==> config.mk <==
export PLATFORM = ihp-sg13g2
export DESIGN_NAME = wr_gate_fifo
export DESIGN_NICKNAME = d
export VERILOG_FILES = /design/src/rtl/wr_gate_fifo.sv
export SDC_FILE = /design/constraint.sdc
export NUM_CORES = 1
export LEC_CHECK = 0
export BUFFER_PORTS_ARGS = -buffer_cell sg13g2_buf_1
export CORE_ASPECT_RATIO = 0.75
export CORE_UTILIZATION = 65
export CTS_CLUSTER_DIAMETER = 60
export CTS_CLUSTER_SIZE = 4
export DETAILED_ROUTE_END_ITERATION = 16
export GPL_ROUTABILITY_DRIVEN = 1
export GPL_TIMING_DRIVEN = 0
export PLACE_DENSITY = 0.87
export SYNTH_ARGS = -nofsm -noshare
export SYNTH_HDL_FRONTEND = slang
export SYNTH_SLANG_ARGS = --single-unit
export TNS_END_PERCENT = 5
==> constraint.sdc <==
create_clock -name clk -period 3.04 [get_ports clk]
set_input_delay 0.912 -clock clk [delete_from_list [all_inputs] [get_ports clk]]
set_output_delay 0.912 -clock clk [all_outputs]
set_load 0.05 [all_outputs]
==> src/rtl/wr_gate_fifo.sv <==
// -----------------------------------------------------------------------------
// wr_gate_fifo
//
// Synchronous single-clock FIFO whose writes are qualified by an upstream
// write-permit (enable). Reads are registered with a one-cycle latency.
// Error conditions are reported as one-cycle pulses.
//
// Parameters:
//   WIDTH      data word width in bits
//   DEPTH      number of storage entries (power of two, >= 2)
//
// Ports:
//   clk        clock, all logic on the rising edge
//   rst        synchronous active-high reset
//   enable     write-permit qualifier
//   write      write request
//   wdata      write data, sampled with write
//   read       read request
//   rdata      registered read data, holds when no pop occurs
//   rvalid     one-cycle strobe: rdata holds a newly popped word
//   full       count == DEPTH
//   empty      count == 0
//   count      current occupancy
//   wr_err     pulse: write seen while enable low
//   overflow   pulse: enabled write rejected because full
//   underflow  pulse: read rejected because empty
//   viol_cnt   (only with WR_GATE_VIOL_CNT_EN) saturating count of cycles
//              with write & !enable
//
// Optional feature macro: WR_GATE_VIOL_CNT_EN
// -----------------------------------------------------------------------------
module wr_gate_fifo #(
  parameter int WIDTH = 8,
  parameter int DEPTH = 16
) (
  input  logic                     clk,
  input  logic                     rst,
  input  logic                     enable,
  input  logic                     write,
  input  logic [WIDTH-1:0]         wdata,
  input  logic                     read,
  output logic [WIDTH-1:0]         rdata,
  output logic                     rvalid,
  output logic                     full,
  output logic                     empty,
  output logic [$clog2(DEPTH):0]   count,
  output logic                     wr_err,
  output logic                     overflow,
  output logic                     underflow
`ifdef WR_GATE_VIOL_CNT_EN
  ,
  output logic [7:0]               viol_cnt
`endif
);

  localparam int AW = $clog2(DEPTH);
  localparam int CW = AW + 1;
  localparam logic [CW-1:0] FULL_CNT = CW'(DEPTH);

  logic [WIDTH-1:0] mem_r [0:DEPTH-1];
  logic [AW-1:0]    wr_ptr_r;
  logic [AW-1:0]    rd_ptr_r;
  logic [CW-1:0]    count_r;
  logic [WIDTH-1:0] rdata_r;
  logic             rvalid_r;
  logic             wr_err_r;
  logic             overflow_r;
  logic             underflow_r;

  logic             full_s;
  logic             empty_s;
  logic             push_s;
  logic             pop_s;

  // Status flags decode from the registered occupancy only.
  assign full_s  = (count_r == FULL_CNT);
  assign empty_s = (count_r == {CW{1'b0}});

  // Full is judged before any same-cycle pop, so a write at full is always
  // rejected even when a read frees a slot in the same cycle.
  assign push_s = write & enable & ~full_s;
  assign pop_s  = read & ~empty_s;

  // Storage array: written only on an accepted push, never reset.
  always_ff @(posedge clk) begin
    if (push_s && !rst) begin
      mem_r[wr_ptr_r] <= wdata;
    end
  end

  // Pointers and occupancy; DEPTH is a power of two so pointers wrap naturally.
  always_ff @(posedge clk) begin
    if (rst) begin
      wr_ptr_r <= {AW{1'b0}};
      rd_ptr_r <= {AW{1'b0}};
      count_r  <= {CW{1'b0}};
    end else begin
      if (push_s) begin
        wr_ptr_r <= wr_ptr_r + AW'(1);
      end
      if (pop_s) begin
        rd_ptr_r <= rd_ptr_r + AW'(1);
      end
      case ({push_s, pop_s})
        2'b10:   count_r <= count_r + CW'(1);
        2'b01:   count_r <= count_r - CW'(1);
        default: count_r <= count_r;
      endcase
    end
  end

  // Registered read port: rdata holds its value unless a pop occurs.
  always_ff @(posedge clk) begin
    if (rst) begin
      rdata_r  <= {WIDTH{1'b0}};
      rvalid_r <= 1'b0;
    end else begin
      rvalid_r <= pop_s;
      if (pop_s) begin
        rdata_r <= mem_r[rd_ptr_r];
      end
    end
  end

  // Error pulses, one per offending cycle; suppressed in reset cycles.
  always_ff @(posedge clk) begin
    if (rst) begin
      wr_err_r    <= 1'b0;
      overflow_r  <= 1'b0;
      underflow_r <= 1'b0;
    end else begin
      wr_err_r    <= write & ~enable;
      overflow_r  <= write & enable & full_s;
      underflow_r <= read & empty_s;
    end
  end

`ifdef WR_GATE_VIOL_CNT_EN
  logic [7:0] viol_cnt_r;

  // Saturating count of cycles carrying a write without permit.
  always_ff @(posedge clk) begin
    if (rst) begin
      viol_cnt_r <= 8'd0;
    end else if (write && !enable && (viol_cnt_r != 8'hFF)) begin
      viol_cnt_r <= viol_cnt_r + 8'd1;
    end else begin
      viol_cnt_r <= viol_cnt_r;
    end
  end

  assign viol_cnt = viol_cnt_r;
`endif

  assign rdata     = rdata_r;
  assign rvalid    = rvalid_r;
  assign full      = full_s;
  assign empty     = empty_s;
  assign count     = count_r;
  assign wr_err    = wr_err_r;
  assign overflow  = overflow_r;
  assign underflow = underflow_r;

endmodule

==> results_dict.tcl, run 1 <==
set metrics [dict create \
    clock-sinks 153 \
    drv_slew 0 \
    startpoint_type "flip-flop" \
    cts_made_buffers 49 \
    postCtsHoldBufs 0 \
    ys_types 32 \
    crit_path_max_incr_delay_ns 0.27 \
    fin_crit_ns 2.28 \
    endpoint_kind "output pin" \
    die-area_um2 31500 \
    grt_max_degree 17 \
    cts_root_buf "buf_8" \
    cts_setup_buffers 0 \
    post-route-util_pct 81.4 \
    synthFlopType "dfrbpq_1" \
    status "complete, but fails checks" \
    startpoint "count[0]" \
    pin_count 32 \
    hold_violations 0 \
    slew-limit-headroom_pct 81.8 \
    initial_core_util_pct 66.4 \
    antenna_found_initial 0 \
    hold_path.class "reg -> reg" \
    drv_cap 0 \
    diodes 0 \
    violations "max-fanout violations" \
    rr_startpoint "rd_ptr_r[1]" \
    drtPass1Iterations 4 \
    internal_power_mw 4.92 \
    nNetsFinal 759 \
    fmax_mhz 439 \
    core_area_um2 19800 \
    viasPerCell 5.97 \
    syn_to_final_growth_pct 22.6 \
    ys_seq_area_share_pct 57.0 \
    synthCells 499 \
    tap_cells 0 \
    crit_chain "buf_4 -> nor4_2 -> nand2_2 -> inv_1 -> buf_1" \
    final.setup.tns_ns 0 \
    final_cell_mix "dfrbpq_1 (153), tiehi (153), mux2_1 (130), buf_1 (74), buf_8 (44)" \
    combPwrFrac_pct 14.3 \
    rows 32 \
    io_buffers 22 \
    ys_warn_count 1 \
    p_sw_mw 1.21 \
    crit_required_ns 2.13 \
    die_height_um 158 \
    clk_pin_slew_ns 0.02 \
    drt_iter0_markers 217 \
    postCtsResizedCells 0 \
    seq_power_share_pct 49.0 \
    cts_tree "done" \
    leakage_nw 365 \
    setup_viol 0 \
    overflow 0 \
    clock_skew_ns 0.0103 \
    worst_pin_slew_ns 0.455 \
    crit_buf_inv 3 \
    grt_use_total_pct 10.7 \
    rsz0062_at_grt "no" \
    layout-drive-gt1-share_pct 10.5 \
    swShare_pct 19.7 \
    wl_um 23700 \
    crit_arrival_ns 1.37 \
    syn_area_per_cell_um2 26.3 \
    worst-setup-path-type "reg -> out" \
    worstPathMaxFanout 8 \
    post-dp-hpwl_um 16900 \
    synth_area_um2 13100 \
    fp.dieW_um 199 \
    vias 4485 \
    power_density_nw_per_um2 380 \
    min-delay-start "rdata[2]" \
    drcViolationCount 0 \
    clkPwrFrac_pct 36.7 \
    clockBufferDepth 3 \
    period_share_pct 74.9 \
    drv_fanout 1 \
    ant_nets 0 \
    clk_latency_ns 0.37 \
    grt_pass1_wl_um 37100 \
    cts.htree.levels 5 \
    place.gp.congestion 0.452 \
    grt_pass1_vias 4988 \
    synth-seq-cells 153 \
    crit_family "simple AND/OR/NAND/NOR gates" \
    peakVddDrop_v 0.00882 \
    slowest_stage "nor4_2" \
    wl_per_cell_um 31.5 \
]
## Yosys cell counts, types with 2 or more instances
cell type	instances	area [um2]
dfrbpq_1	153	7500
mux2_1	130	2360
mux4_1	40	1520
buf_1	30	218
nand2_1	29	210
nor2_1	20	145
a21oi_1	11	99.8
buf_8	11	259
buf_4	9	131
inv_1	9	49.0
nand3_1	8	72.6
xnor2_1	7	102
buf_2	6	54.4
nor3_1	6	54.4
xor2_1	4	58.1
and3_1	3	38.1
and4_1	3	43.5
nand4_1	2	21.8
nor2b_1	2	18.1
nor4_1	2	21.8
o21ai_1	2	18.1
or4_1	2	29.0
## tightest hold or removal path, cell delays in order (launching register included)
cell	delay, ns
dfrbpq_1	0.17
nand2_1	0.03
a21oi_1	0.05
## final timing paths
kind | to | slack [ns] | cells after the start
hold reg to reg | rdata[2] | 0.30 | 2
hold / removal | rdata[2] | 0.30 | 2
setup / recovery | full | 0.76 | 5
setup reg to reg | rdata[1] | 1.33 | 7
## stage by stage
stage	std cells	setup WS, ns	cell area [um2]	hold WS (ns)	total power [mW]
floorplan	651	1.10	14300	0.299	3.69
global placement	673	1.03	14400	0.284	3.83
detailed placement	695	0.861	14600	0.293	3.89
CTS	751	0.739	16100	0.303	6.13
global route	751	0.655	16100	0.306	6.31
finish	751	0.762	16100	0.297	6.13
## cell type report
type / count / area (um2)
flip-flops and latches: 153 / 7500
multi-input cells: 280 / 4930
fillers: 626 / 3690
clock buffers: 49 / 1500
tie cells: 153 / 1110
plain buffers: 56 / 662
repair buffers: 44 / 319
inverters: 9 / 49.0
clock inverters: 7 / 38.1
## routing by layer
metal | wire (um) | track usage, %
Metal2 | 12200 | 26.3
Metal3 | 11000 | 17.2
Metal4 | 482 | 0.203
Metal5 | 0 | 0
## kinds of logic (layout without fill, tap and decap cells)
| family | after synthesis | after routing | synth area share, % |
|---|---|---|---|
| and+or+nand+nor | 84 | 84 | 5.66 |
| buffers and inverters | 65 | 165 | 5.41 |
| xor gates and xnor gates | 11 | 11 | 1.21 |
| muxes | 170 | 170 | 29.5 |
| other | 1 | 153 | 0.0552 |
| AOI/OAI and AO/OA | 15 | 15 | 1.12 |
| DFF | 153 | 153 | 57.0 |
## state kept, by name, indices dropped and copies added, names as in the netlist
signal / flops
mem_r: 128
rdata: 8
count: 5
rd_ptr_r: 4
wr_ptr_r: 4
overflow: 1
rvalid: 1
underflow: 1
wr_err: 1
## power by group through the flow
stage               sequential [mW]  clock [mW]  combinational (mW)
global route                   3.02        2.36               0.933
floorplan                      3.11           0               0.581
finish                         3.00        2.25               0.876
global placement               3.01           0               0.820
CTS                            3.00        2.26               0.871
detailed placement             3.02           0               0.862
Note: power is estimated with default switching activity, not from simulation.
==> run 2: changes to the inputs <==
--- a/config.mk
+++ b/config.mk
@@ -5,15 +5,16 @@
 export SDC_FILE = /design/constraint.sdc
 export NUM_CORES = 1
 export LEC_CHECK = 0
+export ABC_AREA = 1
 export BUFFER_PORTS_ARGS = -buffer_cell sg13g2_buf_1
 export CORE_ASPECT_RATIO = 0.75
-export CORE_UTILIZATION = 65
+export CORE_UTILIZATION = 60
 export CTS_CLUSTER_DIAMETER = 60
 export CTS_CLUSTER_SIZE = 4
 export DETAILED_ROUTE_END_ITERATION = 16
 export GPL_ROUTABILITY_DRIVEN = 1
 export GPL_TIMING_DRIVEN = 0
-export PLACE_DENSITY = 0.87
+export PLACE_DENSITY = 0.81
 export SYNTH_ARGS = -nofsm -noshare
 export SYNTH_HDL_FRONTEND = slang
 export SYNTH_SLANG_ARGS = --single-unit
==> constraint.sdc (replaced) <==
create_clock -name clk -period 2.2 [get_ports clk]
set_input_delay 0.66 -clock clk [delete_from_list [all_inputs] [get_ports clk]]
set_output_delay 0.66 -clock clk [all_outputs]
set_load 0.05 [all_outputs]
==> run 2 against run 1 <==
The run still ends with max-fanout violations unresolved. Largest power group unchanged. Synthesized cell count is 60% higher. Die area is 6.6% higher. Critical path type is now in -> reg. Sequential share of layout area is 0.73 points lower. Critical path depth is 3 higher. Clock skew is 0.0052 ns higher. Clock-buffer cell count stayed put. Global-route usage is 2.2 points higher. Utilization is 4.4 points lower.
==> results_dict.tcl, run 2 <==
set metrics [dict create \
    status "complete, but fails checks" \
    violations "max-fanout violations" \
    die_height_um 163 \
    period_share_pct 84.1 \
    peakVddDrop_v 0.0633 \
    regMostFlops "mem_r" \
    wl_um 31300 \
    tap_cells 0 \
    synthFlopType "dfrbpq_1" \
    crit_buf_inv 5 \
    power_density_nw_per_um2 543 \
    post-place-ws_ns 0.0530 \
    cpMostUsedCell "buf_1" \
    synth_area_um2 13100 \
    clock-sinks 153 \
    post-route-util_pct 77.0 \
    drv_cap 0 \
    final_cell_mix "dfrbpq_1 (153), tiehi (153), nand2_1 (151), o21ai_1 (149), buf_1 (107)" \
    syn_area_per_cell_um2 16.5 \
    crit_path_max_incr_delay_ns 0.34 \
    rsz0062_at_grt "no" \
    cts.htree.levels 5 \
    setup_viol 0 \
    antenna_found_initial 0 \
    hold_violations 0 \
    diodes 0 \
    crit_required_ns 2.42 \
    synth.largest_area_cell "dfrbpq_1" \
    crit_arrival_ns 2.07 \
    largest_reg_flops 128 \
    p_sw_mw 2.14 \
    post-dp-hpwl_um 23700 \
    slew-limit-headroom_pct 85.2 \
    io_buffers 31 \
    layout-drive-gt1-share_pct 9.96 \
    hold_path.class "reg -> reg" \
    postCtsHoldBufs 0 \
    clk_latency_ns 0.37 \
    synth_common_cells "dfrbpq_1 (153), nand2_1 (151), o21ai_1 (149), nand3_1 (63), a21oi_1 (53)" \
    grt_use_total_pct 12.9 \
    synthCells 796 \
    fin_cells 1084 \
    dpl-instance-area_um2 14800 \
    die-area_um2 33600 \
    postCtsResizedCells 0 \
    worst-setup-path-type "in -> reg" \
    worst_hold_slack_ns 0.285 \
    ant_nets 0 \
    drv_fanout 1 \
    clock_skew_ns 0.0155 \
    ys_types 29 \
    clkPwrFrac_pct 35.3 \
    power_mw 8.89 \
    core_area_um2 21300 \
    drcViolationCount 0 \
    internal_power_mw 6.74 \
    drv_slew 0 \
    grt_pass1_vias 6541 \
    place.gp.congestion 0.487 \
    cts_made_buffers 49 \
    ys_seq_area_share_pct 57.0 \
    rows 33 \
    drt_iter0_markers 480 \
    cts_root_buf "buf_8" \
    nFillCells 905 \
    syn_to_final_growth_pct 24.5 \
    yosysMostFrequentCell "dfrbpq_1" \
    leakage_nw 413 \
    wl_per_cell_um 28.9 \
    pin_count 32 \
    initial_core_util_pct 61.8 \
    ys_top_cells_by_area "dfrbpq_1 (57%), o21ai_1 (10%), nand2_1 (8.3%)" \
    cts_tree "done" \
    vias 6564 \
    fmax_mhz 540 \
    grt_max_degree 17 \
    clockBufferDepth 3 \
    cts_setup_buffers 0 \
    startpoint_type "input port" \
    endpoint_kind "flip-flop" \
    crit_chain "buf_1 -> buf_1 -> buf_1 -> nor4_2 -> nand2_2 -> buf_4 -> buf_1 -> o21ai_1" \
    synth-seq-cells 153 \
    worst_slack_ns 0.349 \
    fp.dieW_um 206 \
    worst_pin_slew_ns 0.372 \
    slowest_stage "nor4_2" \
    seq_power_share_pct 47.5 \
    synth_top_area_share_pct 57.0 \
    final.setup.tns_ns 0 \
    viasPerCell 6.06 \
    nNetsFinal 1092 \
    ys_warn_count 1 \
    crit_family "buffers and inverters" \
    clk_pin_slew_ns 0.03 \
    grt_pass1_wl_um 47600 \
    swShare_pct 24.1 \
    drtPass1Iterations 5 \
    worstPathMaxFanout 8 \
    overflow 0 \
    fin_crit_ns 1.85 \
    combPwrFrac_pct 17.3 \
    design_area_um2 16400 \
    post-place-cells 1028 \
]
run 2: layer usage:
metal | vias up | track usage [%] | wire [um]
Metal5 | - | 0.0733 | 120
Metal4 | 14 | 1.25 | 2230
Metal3 | 347 | 20.8 | 14100
Metal2 | 2980 | 30.6 | 14900
Metal1 | 3223 | - | -
run 2: area by class of cell:
type | count | area (um2) | share of cell area, %
clock inverters | 7 | 38.1 | 0.233
multi-input cells | 553 | 4880 | 29.8
tie cells | 153 | 1110 | 6.78
inverters | 39 | 220 | 1.34
flip-flops and latches | 153 | 7500 | 45.8
clock buffers | 49 | 1500 | 9.19
plain buffers | 50 | 544 | 3.33
repair buffers | 80 | 581 | 3.55
run 2: cells by family after synthesis:
logic type	count (synthesis)	share of synthesized area, %
buffers and inverters	89	5.81
xor gates and xnor gates	3	0.331
AOI/OAI and AO/OA	221	15.7
and+or+nand+nor	329	21.1
other	1	0.0552
DFF	153	57.0
run 2: power by group through the flow:
stage / clock network [mW] / logic [mW] / registers (mW)
after floorplan: 0 / 0.838 / 4.39
after global placement: 0 / 1.37 / 4.24
after detailed placement: 0 / 1.48 / 4.25
after CTS: 3.12 / 1.49 / 4.22
after global routing: 3.25 / 1.66 / 4.24
final: 3.13 / 1.53 / 4.22
run 2: worst paths after layout:
kind	to	start	cells past startpoint	slack, ns
max	mem_r[8][0]	rst	8	0.35
min	mem_r[1][3]	mem_r[1][3]	2	0.28
max reg2reg	rdata[4]	rd_ptr_r[1]	11	0.36
min reg2reg	mem_r[1][3]	mem_r[1][3]	2	0.28
run 2: worst reg2reg max path, stage by stage (launching register included):
cell and delay, ns:
dfrbpq_1 0.16, buf_2 0.12, inv_1 0.07, buf_2 0.10, buf_1 0.19, buf_1 0.21
buf_1 0.28, nand3_1 0.20, nand3_1 0.08, nand3_1 0.15, and2_1 0.12, a21oi_1 0.06
==> run 3: changes to the inputs <==
--- a/config.mk
+++ b/config.mk
@@ -8,13 +8,13 @@
 export ABC_AREA = 1
 export BUFFER_PORTS_ARGS = -buffer_cell sg13g2_buf_1
 export CORE_ASPECT_RATIO = 0.75
-export CORE_UTILIZATION = 60
+export CORE_UTILIZATION = 55
 export CTS_CLUSTER_DIAMETER = 60
 export CTS_CLUSTER_SIZE = 4
 export DETAILED_ROUTE_END_ITERATION = 16
 export GPL_ROUTABILITY_DRIVEN = 1
 export GPL_TIMING_DRIVEN = 0
-export PLACE_DENSITY = 0.81
+export PLACE_DENSITY = 0.78
 export SYNTH_ARGS = -nofsm -noshare
 export SYNTH_HDL_FRONTEND = slang
 export SYNTH_SLANG_ARGS = --single-unit
==> constraint.sdc (replaced) <==
create_clock -name clk -period 1.5 [get_ports clk]
set_input_delay 0.45 -clock clk [delete_from_list [all_inputs] [get_ports clk]]
set_output_delay 0.45 -clock clk [all_outputs]
set_load 0.05 [all_outputs]
==> run 3 against run 2 <==
The run still ends with max-fanout violations unresolved. Utilization shrank 5.2 points. Cell area grew 3.3%. First-iteration DRC count grew 29%. Combinational power grew 54%. Sequential cell count is the same. Total power grew 48%. Routed wire length grew 2.7%. Critical path type is now reg -> reg. Clock skew shrank 0.010 ns. Clock-buffer cell count is the same. Die area grew 7.3%. Worst setup slack lost 0.33 ns.
==> results_dict.tcl, run 3 (synthesis gave the netlist of run 2 again) <==
set metrics [dict create \
    status "complete, but fails checks" \
    violations "max-fanout violations" \
    slowest_stage "nand3_1" \
    drt_iter0_markers 621 \
    holdPathStages 2 \
    crit_chain "buf_4 -> inv_1 -> buf_2 -> buf_8 -> buf_2 -> buf_8 -> nand3_1 -> nand3_1 -> nand3_1 -> nand3_1 -> nor2b_1" \
    reg2reg_depth 11 \
    drv_cap 0 \
    clockBufferDepth 3 \
    viasPerCell 5.94 \
    endpoint_kind "flip-flop" \
    cpMostUsedCell "nand3_1" \
    crit_required_ns 1.74 \
    grt_max_degree 17 \
    worst-setup-path-type "reg -> reg" \
    grt_pass1_vias 6344 \
    period_share_pct 98.9 \
    die_height_um 169 \
    largest_reg_flops 128 \
    rr_startpoint "rd_ptr_r[1]" \
    tap_cells 0 \
    pin_count 32 \
    r2r_setup_slack_ns 0.02 \
    worstPathMaxFanout 8 \
    peakVddDrop_v 0.0137 \
    leakage_nw 533 \
    cts_root_buf "buf_8" \
    final_cell_mix "tiehi (153), nand2_1 (150), o21ai_1 (149), dfrbpq_1 (148), buf_1 (105)" \
    diodes 0 \
    layout_commonest_cell "tiehi" \
    grt_use_total_pct 11.8 \
    hold_violations 0 \
    antenna_found_initial 0 \
    fin_crit_ns 1.48 \
    fp.dieW_um 213 \
    min-delay-start "enable" \
    wl_um 32200 \
    post-dp-hpwl_um 23200 \
    initial_core_util_pct 55.8 \
    rsz0062_at_grt "yes" \
    worst_pin_slew_ns 0.321 \
    io_buffers 31 \
    clock-sinks 153 \
    ant_nets 0 \
    startpoint_type "flip-flop" \
    wl_per_cell_um 28.8 \
    slew-limit-headroom_pct 87.2 \
    drcViolationCount 0 \
    hold_end "wr_err" \
    grt_pass1_wl_um 47000 \
    clk_pin_slew_ns 0.03 \
    syn_to_final_growth_pct 28.7 \
    cts.htree.levels 5 \
    drtPass1Iterations 5 \
    vias 6640 \
    place.gp.congestion 0.480 \
    rows 35 \
    regMostFlops "mem_r" \
    clock_skew_ns 0.00556 \
    crit_arrival_ns 1.73 \
    wl_metal2_um 15300 \
    hold_path.class "in -> reg" \
    clk_latency_ns 0.37 \
    overflow 0 \
    cts_tree "done" \
    worst_hold_slack_ns 0.224 \
    crit_path_max_incr_delay_ns 0.20 \
    wl_metal3_um 14400 \
    setup_viol 0 \
    core_area_um2 23600 \
    die-area_um2 36100 \
    drv_fanout 1 \
    layout-drive-gt1-share_pct 13.9 \
    fmax_mhz 674 \
    cts_made_buffers 49 \
    regToRegEndpoint "rdata[7]" \
    power_density_nw_per_um2 778 \
    drv_slew 0 \
    postCtsHoldBufs 0 \
    nNetsFinal 1126 \
    dr_wl_metal4_um 2460 \
    post-route-util_pct 71.8 \
]
run 3: cell count changes in the layout (fill, tap and decap cells not counted), sizes merged:
cell,before,now
buf,179,213
run 3: layout make-up:
type / instances / area [um2]
Buffer: 49 / 597
Clock buffer: 49 / 1500
Clock inverter: 7 / 38.1
Fill cell: 1053 / 6650
Inverter: 39 / 221
Multi-Input combinational cell: 553 / 4900
Sequential cell: 153 / 7500
Tie cell: 153 / 1110
Timing Repair Buffer: 115 / 1040
run 3: per-stage QoR:
stage / total power [mW] / area, um2 / worst slack (ns) / setup TNS (ns) / cells
after global placement: 8.21 / 14500 / -0.259 / -22.94 / 979
after CTS: 13.0 / 16600 / -0.0231 / -0.0458 / 1090
after floorplan: 7.67 / 14200 / 0.00373 / 0 / 948
final: 13.2 / 16900 / 0.0160 / 0 / 1118
after detailed placement: 8.37 / 14800 / -0.464 / -43.28 / 1028
after global routing: 13.6 / 16900 / -0.0485 / -0.326 / 1118
run 3: how the worst max path moves through the flow:
stage | endpoint | cells after the start | from
2_1_floorplan | count[4] | 12 | count[0]
3_3_place_gp | mem_r[4][5] | 6 | rst
3_5_place_dp | mem_r[4][4] | 8 | rst
4_1_cts | mem_r[5][2] | 12 | count[3]
5_1_grt | rdata[5] | 11 | rd_ptr_r[1]
6_report | rdata[7] | 11 | rd_ptr_r[1]
run 3: where the power goes:
part / switching, mW / internal (mW) / total, mW
logic: 1.54 / 0.808 / 2.35
registers: 0.162 / 6.05 / 6.21
clock network: 1.43 / 3.17 / 4.60
run 3: worst max-delay path, delay by kind of cell, from the launching register on:
kind / cells / cell delay, ns
buf+inv: 6 / 0.62
flops: 1 / 0.17
simple gates: 5 / 0.57
run 3: timing repair:
action                                  4_1_cts  5_1_grt
cloned                                        0        0
gates resized for setup                      40       28
pin swaps                                     9        7
setup buffers                                 7       28
endpoints found under the setup margin      107      103
run 3: per-layer routing:
metal / share of wire (%) / global-route usage, %
Metal3: 45 / 19.6
Metal2: 48 / 27.6
Metal4: 7.7 / 0.664
Metal5: 0.17 / 0
